$ cat src/rtl/hdmi_pkg.sv
// Shared TMDS constants, TERC4 table, ones counter and the one-hot period select type.
// Used by the lane encoders and the hdmi_tmds_encoder top.
package hdmi_pkg;

    localparam logic [9:0] CTL_TOKEN [4] = '{
        10'b1101010100, 10'b0010101011, 10'b0101010100, 10'b1010101011
    };

    localparam logic [9:0] VID_GUARD_CH0 = 10'b1011001100;
    localparam logic [9:0] VID_GUARD_CH1 = 10'b0100110011;
    localparam logic [9:0] VID_GUARD_CH2 = 10'b1011001100;
    localparam logic [9:0] DATA_GUARD    = 10'b0100110011;

    typedef enum logic [6:0] {
        PER_CTL    = 7'b0000001,
        PER_VPRE   = 7'b0000010,
        PER_DPRE   = 7'b0000100,
        PER_VGUARD = 7'b0001000,
        PER_DGUARD = 7'b0010000,
        PER_VIDEO  = 7'b0100000,
        PER_DATA   = 7'b1000000
    } period_t;

    function automatic logic [9:0] terc4(input logic [3:0] nib);
        logic [9:0] sym;
        case (nib)
            4'h0: sym = 10'b1010011100;
            4'h1: sym = 10'b1001100011;
            4'h2: sym = 10'b1011100100;
            4'h3: sym = 10'b1011100010;
            4'h4: sym = 10'b0101110001;
            4'h5: sym = 10'b0100011110;
            4'h6: sym = 10'b0110001110;
            4'h7: sym = 10'b0100111100;
            4'h8: sym = 10'b1011001100;
            4'h9: sym = 10'b0100111001;
            4'hA: sym = 10'b0110011100;
            4'hB: sym = 10'b1011000110;
            4'hC: sym = 10'b1010001110;
            4'hD: sym = 10'b1001110001;
            4'hE: sym = 10'b0101100011;
            default: sym = 10'b1011000011;
        endcase
        return sym;
    endfunction

    function automatic logic [3:0] ones8(input logic [7:0] v);
        logic [3:0] n;
        n = '0;
        for (int i = 0; i < 8; i++) n = n + {3'b000, v[i]};
        return n;
    endfunction

endpackage

$ cat src/rtl/tmds_lane_8b10b.sv
// One TMDS lane: transition-minimising q_m register (stage 1) and DC-balancing disparity stage.
// q is the combinational stage-2 video symbol; en=0 (non-video in stage 1) clears the disparity.
// No backpressure: one symbol per clock.
module tmds_lane_8b10b
    import hdmi_pkg::*;
#(
    parameter int DISP_W = 5
) (
    input  logic       clock,
    input  logic       reset,
    input  logic       en,
    input  logic [7:0] d,
    output logic [9:0] q
);

    logic [3:0] n1_d;
    logic       use_xnor;
    logic       acc;
    logic [8:0] qm;
    logic [8:0] qm_r;

    always_comb begin
        n1_d     = ones8(d);
        use_xnor = (n1_d > 4'd4) || ((n1_d == 4'd4) && !d[0]);
        acc      = d[0];
        qm       = '0;
        qm[0]    = d[0];
        for (int i = 1; i < 8; i++) begin
            acc   = use_xnor ? ~(acc ^ d[i]) : (acc ^ d[i]);
            qm[i] = acc;
        end
        qm[8] = ~use_xnor;
    end

    always_ff @(posedge clock or posedge reset) begin
        if (reset) qm_r <= '0;
        else       qm_r <= qm;
    end

    logic [3:0]               n1_q;
    logic [3:0]               n0_q;
    logic signed [DISP_W-1:0] diff;
    logic signed [DISP_W-1:0] two_qm8;
    logic signed [DISP_W-1:0] two_nqm8;
    logic signed [DISP_W-1:0] disp;
    logic signed [DISP_W-1:0] disp_nxt;

    always_comb begin
        n1_q     = ones8(qm_r[7:0]);
        n0_q     = 4'd8 - n1_q;
        diff     = DISP_W'({1'b0, n1_q}) - DISP_W'({1'b0, n0_q});
        two_qm8  = DISP_W'({qm_r[8], 1'b0});
        two_nqm8 = DISP_W'({~qm_r[8], 1'b0});
        q        = {1'b0, qm_r[8], qm_r[7:0]};
        disp_nxt = disp;
        if ((disp == '0) || (n1_q == n0_q)) begin
            q        = {~qm_r[8], qm_r[8], qm_r[8] ? qm_r[7:0] : ~qm_r[7:0]};
            disp_nxt = qm_r[8] ? (disp + diff) : (disp - diff);
        end else if ((!disp[DISP_W-1] && (n1_q > n0_q)) || (disp[DISP_W-1] && (n0_q > n1_q))) begin
            // running disparity already leans the same way as this word: invert it
            q        = {1'b1, qm_r[8], ~qm_r[7:0]};
            disp_nxt = disp + two_qm8 - diff;
        end else begin
            disp_nxt = disp - two_nqm8 + diff;
        end
    end

    always_ff @(posedge clock or posedge reset) begin
        if (reset)   disp <= '0;
        else if (en) disp <= disp_nxt;
        else         disp <= '0;
    end

endmodule

$ cat src/rtl/hdmi_tmds_encoder.sv
// Period-flag to TMDS symbol encoder for three lanes (ch0=B, ch1=G, ch2=R); data islands with HDMI_DATA_ISLAND_EN.
// Latency: fixed 2 cycles from inputs to tmds_chN for every period type, sync included.
// No backpressure: one symbol per lane every clock.
module hdmi_tmds_encoder
    import hdmi_pkg::*;
#(
    parameter int PIPE_STAGES = 2,
    parameter int DISP_W      = 5
) (
    input  logic        clock,
    input  logic        reset,
    input  logic        hsync,
    input  logic        vsync,
    input  logic        video_preamble,
    input  logic        video_guard,
    input  logic        video_period,
    input  logic [23:0] video_data,
    input  logic        data_preamble,
    input  logic        data_guard,
    input  logic        data_period,
    input  logic [8:0]  packet_data,
    input  logic        packet_start,
    output logic [9:0]  tmds_ch0,
    output logic [9:0]  tmds_ch1,
    output logic [9:0]  tmds_ch2
);

    if (PIPE_STAGES != 2) begin : g_pipe_check
        $error("hdmi_tmds_encoder: only PIPE_STAGES=2 is supported");
    end

    period_t period_d;
    period_t period_s1;
    logic    hsync_s1;
    logic    vsync_s1;

    always_comb begin
        period_d = PER_CTL;
        if (video_period)        period_d = PER_VIDEO;
        else if (video_guard)    period_d = PER_VGUARD;
`ifdef HDMI_DATA_ISLAND_EN
        else if (data_period)    period_d = PER_DATA;
        else if (data_guard)     period_d = PER_DGUARD;
`endif
        else if (video_preamble) period_d = PER_VPRE;
`ifdef HDMI_DATA_ISLAND_EN
        else if (data_preamble)  period_d = PER_DPRE;
`endif
    end

    always_ff @(posedge clock or posedge reset) begin
        if (reset) begin
            period_s1 <= PER_CTL;
            hsync_s1  <= 1'b0;
            vsync_s1  <= 1'b0;
        end else begin
            period_s1 <= period_d;
            hsync_s1  <= hsync;
            vsync_s1  <= vsync;
        end
    end

`ifdef HDMI_DATA_ISLAND_EN
    logic [8:0] packet_s1;
    logic       pstart_s1;

    always_ff @(posedge clock or posedge reset) begin
        if (reset) begin
            packet_s1 <= '0;
            pstart_s1 <= 1'b0;
        end else begin
            packet_s1 <= packet_data;
            pstart_s1 <= packet_start;
        end
    end
`else
    logic unused_data_island;
    assign unused_data_island = ^{data_preamble, data_guard, data_period, packet_data, packet_start};
`endif

    logic       vid_en;
    logic [9:0] vid_sym [3];

    assign vid_en = (period_s1 == PER_VIDEO);

    for (genvar g = 0; g < 3; g++) begin : g_lane
        tmds_lane_8b10b #(.DISP_W(DISP_W)) u_lane (
            .clock (clock),
            .reset (reset),
            .en    (vid_en),
            .d     (video_data[8*g +: 8]),
            .q     (vid_sym[g])
        );
    end

    logic [9:0] ch0_d;
    logic [9:0] ch1_d;
    logic [9:0] ch2_d;

    always_comb begin
        ch0_d = CTL_TOKEN[{vsync_s1, hsync_s1}];
        ch1_d = CTL_TOKEN[0];
        ch2_d = CTL_TOKEN[0];
        case (period_s1)
            PER_VIDEO: begin
                ch0_d = vid_sym[0];
                ch1_d = vid_sym[1];
                ch2_d = vid_sym[2];
            end
            PER_VGUARD: begin
                ch0_d = VID_GUARD_CH0;
                ch1_d = VID_GUARD_CH1;
                ch2_d = VID_GUARD_CH2;
            end
            // CTL[3:0]=0001: CTL0 set on lane 1
            PER_VPRE: ch1_d = CTL_TOKEN[1];
`ifdef HDMI_DATA_ISLAND_EN
            PER_DPRE: begin
                ch1_d = CTL_TOKEN[1];
                ch2_d = CTL_TOKEN[1];
            end
            PER_DGUARD: begin
                ch0_d = terc4({2'b11, vsync_s1, hsync_s1});
                ch1_d = DATA_GUARD;
                ch2_d = DATA_GUARD;
            end
            PER_DATA: begin
                ch0_d = terc4({~pstart_s1, packet_s1[0], vsync_s1, hsync_s1});
                ch1_d = terc4(packet_s1[4:1]);
                ch2_d = terc4(packet_s1[8:5]);
            end
`endif
            default: ;
        endcase
    end

    always_ff @(posedge clock or posedge reset) begin
        if (reset) begin
            tmds_ch0 <= CTL_TOKEN[0];
            tmds_ch1 <= CTL_TOKEN[0];
            tmds_ch2 <= CTL_TOKEN[0];
        end else begin
            tmds_ch0 <= ch0_d;
            tmds_ch1 <= ch1_d;
            tmds_ch2 <= ch2_d;
        end
    end

endmodule
$ cat config.mk
export PLATFORM = ihp-sg13g2
export DESIGN_NAME = hdmi_tmds_encoder
export DESIGN_NICKNAME = d
export VERILOG_FILES = /design/src/rtl/hdmi_pkg.sv /design/src/rtl/tmds_lane_8b10b.sv /design/src/rtl/hdmi_tmds_encoder.sv
export SDC_FILE = /design/constraint.sdc
export NUM_CORES = 1
export LEC_CHECK = 0
export BUFFER_PORTS_ARGS = -buffer_cell sg13g2_buf_2
export CORE_MARGIN = 20
export CORE_UTILIZATION = 42
export CTS_CLUSTER_DIAMETER = 40
export DETAILED_ROUTE_END_ITERATION = 12
export PLACE_DENSITY = 0.66
export SLEW_MARGIN = 20
export SYNTH_ARGS = -nofsm -noshare
export SYNTH_HDL_FRONTEND = slang
export SYNTH_HIERARCHICAL = 1
export SYNTH_SLANG_ARGS = --single-unit
$ cat constraint.sdc
create_clock -name clock -period 2.2 [get_ports clock]
set_clock_uncertainty 0.15 [all_clocks]
set_input_delay 0.11 -clock clock [delete_from_list [all_inputs] [get_ports clock]]
set_output_delay 0.11 -clock clock [all_outputs]
set_load 0.005 [all_outputs]
==> metrics.cfg, run 1 <==
[finish]
area_delta_synth_final_pct=24.6
final_cells=1384
layout-drive-gt1-share_pct=16.6
diodes=0
layout.nets=1417

[placed_design]
dp.cells=1281
place.gp.congestion=0.511
io_buffers=60
hpwl_um=22800

[global_route]
grt_pass1_wl_um=47500
grtUsageTotal_pct=7.95
grt_max_degree=17
antenna_found_initial=0
grt_pass1_vias=7999
grt-ovfl-total=0

[worst_setup_path]
critical_path_arrival_ns=2.28
ff2ff_path_depth=13
cp-end-kind=flip-flop
cp-start-kind=flip-flop
worst-path-max-fanout=5
cp.required_ns=2.23
path_class=reg -> reg

[routing]
routed_wirelength_um=29700
drtIter0Drc=422
vias=8330
detail-route-antenna-nets=0
routed_via_density=6.02
wl_per_cell_um=21.5
drc=0
dr.pass1.iters=5

[logic_synthesis]
netlist_top_cells_area=dfrbpq_1 (27%), xnor2_1 (11%), a21oi_1 (7.5%)
synth.distinct_cells=36
synth-seq-cells=78
synth.top_cell.area_share_pct=27.2
syn_avg_cell_area_um2=13.1
syn_area_um2=14100
synth_top_cell_by_area=dfrbpq_1
postSynthCellCount=1077
ys.flop_type=dfrbpq_1
synthTopCellsByCount=a21oi_1 (116), xnor2_1 (103), nor2_1 (102)
yosys_warnings=6
yosysSeqAreaShare_pct=27.2
yosysMostFrequentCell=a21oi_1
syn_nets=1121

[floorplan]
die_w_um=223
fp.dieH_um=223
n_tap_cell=0
fp-row-count=47
core_um2=32400
io_pins=74
start_util_pct=43.4
die_area_um2=49700

[sta]
timing.hold.ws_ns=0.0238
hold_violations=0
rsz0062_at_grt=true
setup_tns_ns=-0.0769
drv_fanout=1
drv_slew=0
finalSetupViolCount=3
setup_slack_ns=-0.0453
slew_headroom_pct=89.3
timing.fmax_ghz=0.445
tightest_slew_ns=0.268
period_minus_slack_ns=2.25
fin_crit_sh_pct=102

[clocking]
numCtsBuffers=17
path_clk_slew_ns=0.03
htree_num_levels=4
root_buffer=buf_8
cts_tree=built
clk_latency_ns=0.30
ctsLongestPathBuffers=2
cts.sinks=78

[hold_path]
hold_path_class=in -> reg
holdPathStages=4

[status]
status=complete, but fails checks
violations=max-fanout violations, negative setup slack

[run]
max_cap_viol_count=0

[registers in the layout, summed over array words and instances, names as in the netlist]
register and count:
g_lane.u_lane/disp 15, g_lane.u_lane/qm_r 27, hsync_s1 1, period_s1 4, tmds_ch0 10, tmds_ch1 10, tmds_ch2 10, vsync_s1 1
[final cells by class]
type,count,area [um2]
Timing Repair Buffer,334,3160
Inverter,76,421
Clock inverter,2,10.9
Clock buffer,28,829
Fill cell,1894,14900
Sequential cell,78,3840
Multi-Input combinational cell,866,9270
[worst max-delay path: stages, from the launching register on]
cell      delay [ns]
dfrbpq_2        0.19
xnor2_1         0.14
xnor2_1         0.17
buf_2           0.14
buf_2           0.09
mux2_1          0.17
a221oi_1        0.14
a221oi_1        0.12
nand2b_2        0.17
nor3_1          0.12
a22oi_1         0.12
and4_1          0.12
or4_1           0.17
mux2_1          0.14
[cells in the final DEF (no fill, tap or decap), drive strengths merged]
master | synthesis | routed
and2 | 47 | 47
a21o | 28 | 28
nand2b | 23 | 23
or2 | 12 | 12
nand4 | 18 | 18
a21oi | 119 | 119
xnor2 | 103 | 103
xor2 | 17 | 17
nand3 | 51 | 51
or4 | 9 | 9
buf | 57 | 335
a221oi | 27 | 27
dfrbpq | 78 | 78
nand2 | 78 | 78
o21ai | 85 | 85
nor2b | 25 | 25
and3 | 12 | 12
inv | 76 | 78
mux2 | 27 | 27
nor3 | 31 | 31
or3 | 10 | 10
nor4 | 9 | 9
nor2 | 102 | 102
nand3b | 3 | 3
dlygate4sd3 | 0 | 27
a22oi | 24 | 24
and4 | 6 | 6
[what timing repair did]
action / 4_1_cts / 5_1_grt
resized for setup: 12 / 78
endpoints found under the setup margin: 21 / 44
pin swaps: 13 / 75
hold endpoints to repair: 31 / 0
setup buffers: 10 / 38
hold buffers: 27 / 0
[kinds of logic after synthesis]
family                    Yosys count  synth area share, %
and+or+nand+nor                   436                 27.9
buffers and inverters             133                 8.64
xor gates and xnor gates          120                 12.4
DFF                                78                 27.2
AOI/OAI and AO/OA                 283                 20.4
muxes                              27                 3.48
[final timing paths]
kind,end,start,slack (ns)
max,g_lane[2].u_lane/disp[4],g_lane[2].u_lane/qm_r[1],-0.05
max in group asynchronous,tmds_ch2[2],reset,0.95
min,g_lane[1].u_lane/qm_r[2],video_data[9],0.02
min reg2reg,g_lane[0].u_lane/disp[0],g_lane[0].u_lane/disp[0],0.12
max reg2reg,g_lane[2].u_lane/disp[4],g_lane[2].u_lane/qm_r[1],-0.05
min in group asynchronous,tmds_ch1[8],reset,0.36
[per-stage QoR]
stage                     cell area (um2)  worst slack [ns]  utilization (%)
final                               17500           -0.0453             54.1
after global routing                17500            -0.177             54.1
after CTS                           17000          0.000467             52.3
after detailed placement            15600           -0.0551             48.0
after global placement              15600           -0.0513             48.0
after floorplan                     14100           0.00720                -
[per-layer routing]
layer / GRT usage [%] / wire (um) / vias up
Metal1: - / - / 4395
Metal5: 0 / 32 / -
Metal4: 0.0268 / 1270 / 2
Metal3: 12.0 / 12300 / 242
Metal2: 20.8 / 16100 / 3691
Power of run 1 is not shown: default switching activity piles up to over one toggle a cycle in this logic, so the estimate is an artifact.
==> run 2, diff against run 1 <==
- BUFFER_PORTS_ARGS: -buffer_cell sg13g2_buf_2 -> unset
- DONT_BUFFER_PORTS: unset -> 1
- PLACE_DENSITY: 0.66 -> 0.63
==> metrics.cfg, run 2 (synthesis gave the netlist of run 1 again) <==
[status]
status=complete, but fails checks
violations=max-fanout violations, negative setup slack

[routing]
routed_wirelength_um=30500  ; +2.6%
detail-route-antenna-nets=0  ; unchanged
drc=0  ; unchanged
dr.pass1.iters=5  ; unchanged
drtIter0Drc=413  ; -2.1%
routed-wl-metal3_um=12900  ; +4.6%
vias=8295  ; -0.42%
drt-metal2-wl_um=16500  ; +2.9%
routed-wl-metal4_um=1040  ; -19%
wl_per_cell_um=22.8  ; +6.2%
routed_via_density=6.20  ; +3.1%

[worst_setup_path]
cp-end-kind=flip-flop
crit_path_max_incr_delay_ns=0.19  ; about the same
r2r_slack_ns=-0.05  ; about the same
critPathBufInv=5  ; +3
path_class=reg -> reg
cp.required_ns=2.24  ; about the same
cp-start-kind=flip-flop
worst-path-max-fanout=6  ; +1
crit-reg2reg-launch=g_lane[1].u_lane/qm_r[1]
crit_slowest_cell=dfrbpq_2
path_common_cell=xnor2_1
crit_chain=xnor2_1, xnor2_1, buf_8, buf_16, xnor2_1, buf_2, xnor2_1, buf_8, nand2_2, nand4_1, buf_1, o21ai_1, a22oi_1, o21ai_1, xnor2_1, and2_1
critical_path_arrival_ns=2.29  ; about the same
ff2ff_path_depth=16  ; +3
r2r-end=g_lane[1].u_lane/disp[3]
crit_family=XOR/XNOR gates

[finish]
regMostFlops=g_lane.u_lane/qm_r
layout.nets=1370  ; -3.3%
final_common_cell=buf_1
fill_cells=1859  ; -1.8%
reg_top3=g_lane.u_lane/qm_r x27, g_lane.u_lane/disp x15
stdcell_area_um2=17300  ; -1.2%
layout-drive-gt1-share_pct=12.3  ; -4.3 points
layout_common_cells=buf_1 (191), xnor2_1 (103), nor2_1 (99)
largest_reg_flops=27  ; unchanged
diodes=0  ; unchanged
area_delta_synth_final_pct=23.1

[global_route]
antenna_found_initial=0  ; unchanged
grt_max_degree=17  ; unchanged
grt_pass1_vias=7860  ; -1.7%
grtUsageTotal_pct=7.98  ; +0.024 points
grt-ovfl-total=0  ; unchanged
grt_pass1_wl_um=47400  ; -0.17%

[floorplan]
die_w_um=223  ; unchanged
io_pins=74  ; unchanged
core_um2=32400  ; unchanged
fp.dieH_um=223  ; unchanged
fp-row-count=47  ; unchanged
n_tap_cell=0  ; unchanged
start_util_pct=43.4  ; unchanged
die_area_um2=49700  ; unchanged

[clocking]
path_clk_slew_ns=0.03  ; about the same
numCtsBuffers=17  ; unchanged
htree_num_levels=4  ; unchanged
ctsLongestPathBuffers=2  ; unchanged
root_buffer=buf_8
cts_tree=built
clk_latency_ns=0.30  ; about the same
cts.sinks=78  ; unchanged

[placed_design]
io_buffers=0  ; -100%
hpwl_um=22600  ; -0.60%
dp_slack_ns=-0.0411  ; +0.0139 ns
place.gp.congestion=0.525  ; +2.6%
place_area_um2=15100  ; -3.2%

[run]
max_cap_viol_count=0  ; unchanged

[hold_path]
holdPathStages=5  ; +1
hold_path_end=g_lane[2].u_lane/qm_r[7]
hold_path_class=in -> reg
min-delay-start=video_data[16]

[sta]
fin_crit_sh_pct=102  ; +0.40 points
slew_headroom_pct=89.5  ; +0.14 points
finalSetupViolCount=5  ; +2
timing.fmax_ghz=0.444  ; -0.39%
drv_fanout=1  ; unchanged
hold_violations=0  ; unchanged
rsz0062_at_grt=true
period_minus_slack_ns=2.25  ; +0.00890 ns
drv_slew=0  ; unchanged
tightest_slew_ns=0.264  ; -0.00359 ns
setup_slack_ns=-0.0542  ; -0.00890 ns

==> run 2: cell types whose count changed in the layout (fill, tap and decap cells not counted), sizes merged <==
cell	previous run	this run
buf	335	275
dlygate4sd3	27	40
==> run 2: layer usage <==
layer	part of all wire, %	GRT usage [%]	up-vias
Metal4	3.4	0.107	2
Metal2	54	20.3	3776
Metal5	0.043	0	-
Metal1	-	-	4294
Metal3	42	12.4	223
==> run 2: stage by stage <==
| stage | setup TNS [ns] | std cells | utilization [%] | hold slack [ns] |
|---|---|---|---|---|
| 2_1_floorplan | 0 | 1077 | - | -0.00777 |
| 3_3_place_gp | -0.0355 | 1223 | 46.5 | -0.00759 |
| 3_5_place_dp | -0.0900 | 1223 | 46.5 | -0.00758 |
| 4_1_cts | -0.0557 | 1303 | 51.5 | 0.00145 |
| 5_1_grt | -2.30 | 1337 | 53.4 | 0.00788 |
| 6_report | -0.110 | 1337 | 53.4 | 0.0212 |
==> run 2: worst max-delay path by stage <==
stage,startpoint,end,cells past startpoint
after global placement,g_lane[1].u_lane/qm_r[3],g_lane[1].u_lane/disp[4],13
after floorplan,g_lane[0].u_lane/qm_r[6],g_lane[0].u_lane/disp[4],11
final,g_lane[1].u_lane/qm_r[1],g_lane[1].u_lane/disp[3],16
after detailed placement,g_lane[1].u_lane/qm_r[3],g_lane[1].u_lane/disp[4],13
after CTS,g_lane[2].u_lane/qm_r[3],g_lane[2].u_lane/disp[4],14
after global routing,g_lane[0].u_lane/qm_r[6],g_lane[0].u_lane/disp[4],12
==> run 2: final cells by class <==
| class | instances | area, um2 | area share, % |
|---|---|---|---|
| sequential | 78 | 3840 | 22.2 |
| clock inverter | 2 | 10.9 | 0.0629 |
| timing repair buffer | 287 | 2960 | 17.1 |
| multi-input combinational | 866 | 9260 | 53.5 |
| clock buffer | 28 | 829 | 4.79 |
| inverter | 76 | 419 | 2.42 |
==> run 2: worst reg2reg max path: cells and delay by family, from the launching register on <==
| family | cells | stage delay, ns |
|---|---|---|
| buf+inv | 5 | 0.54 |
| flops | 1 | 0.19 |
| simple gates | 3 | 0.34 |
| xor+xnor | 5 | 0.60 |
| compound gates | 3 | 0.33 |
==> run 2: timing repair <==
| action | in CTS | in global routing |
|---|---|---|
| setup buffers | 11 | 34 |
| endpoints found under the setup margin | 14 | 42 |
| gates cloned | 0 | 0 |
| hold endpoints to repair | 54 | 1 |
| hold buffers | 39 | 1 |
| resized for setup | 14 | 78 |
| pin swaps | 16 | 76 |
Power of run 2 is left out for the same reason.
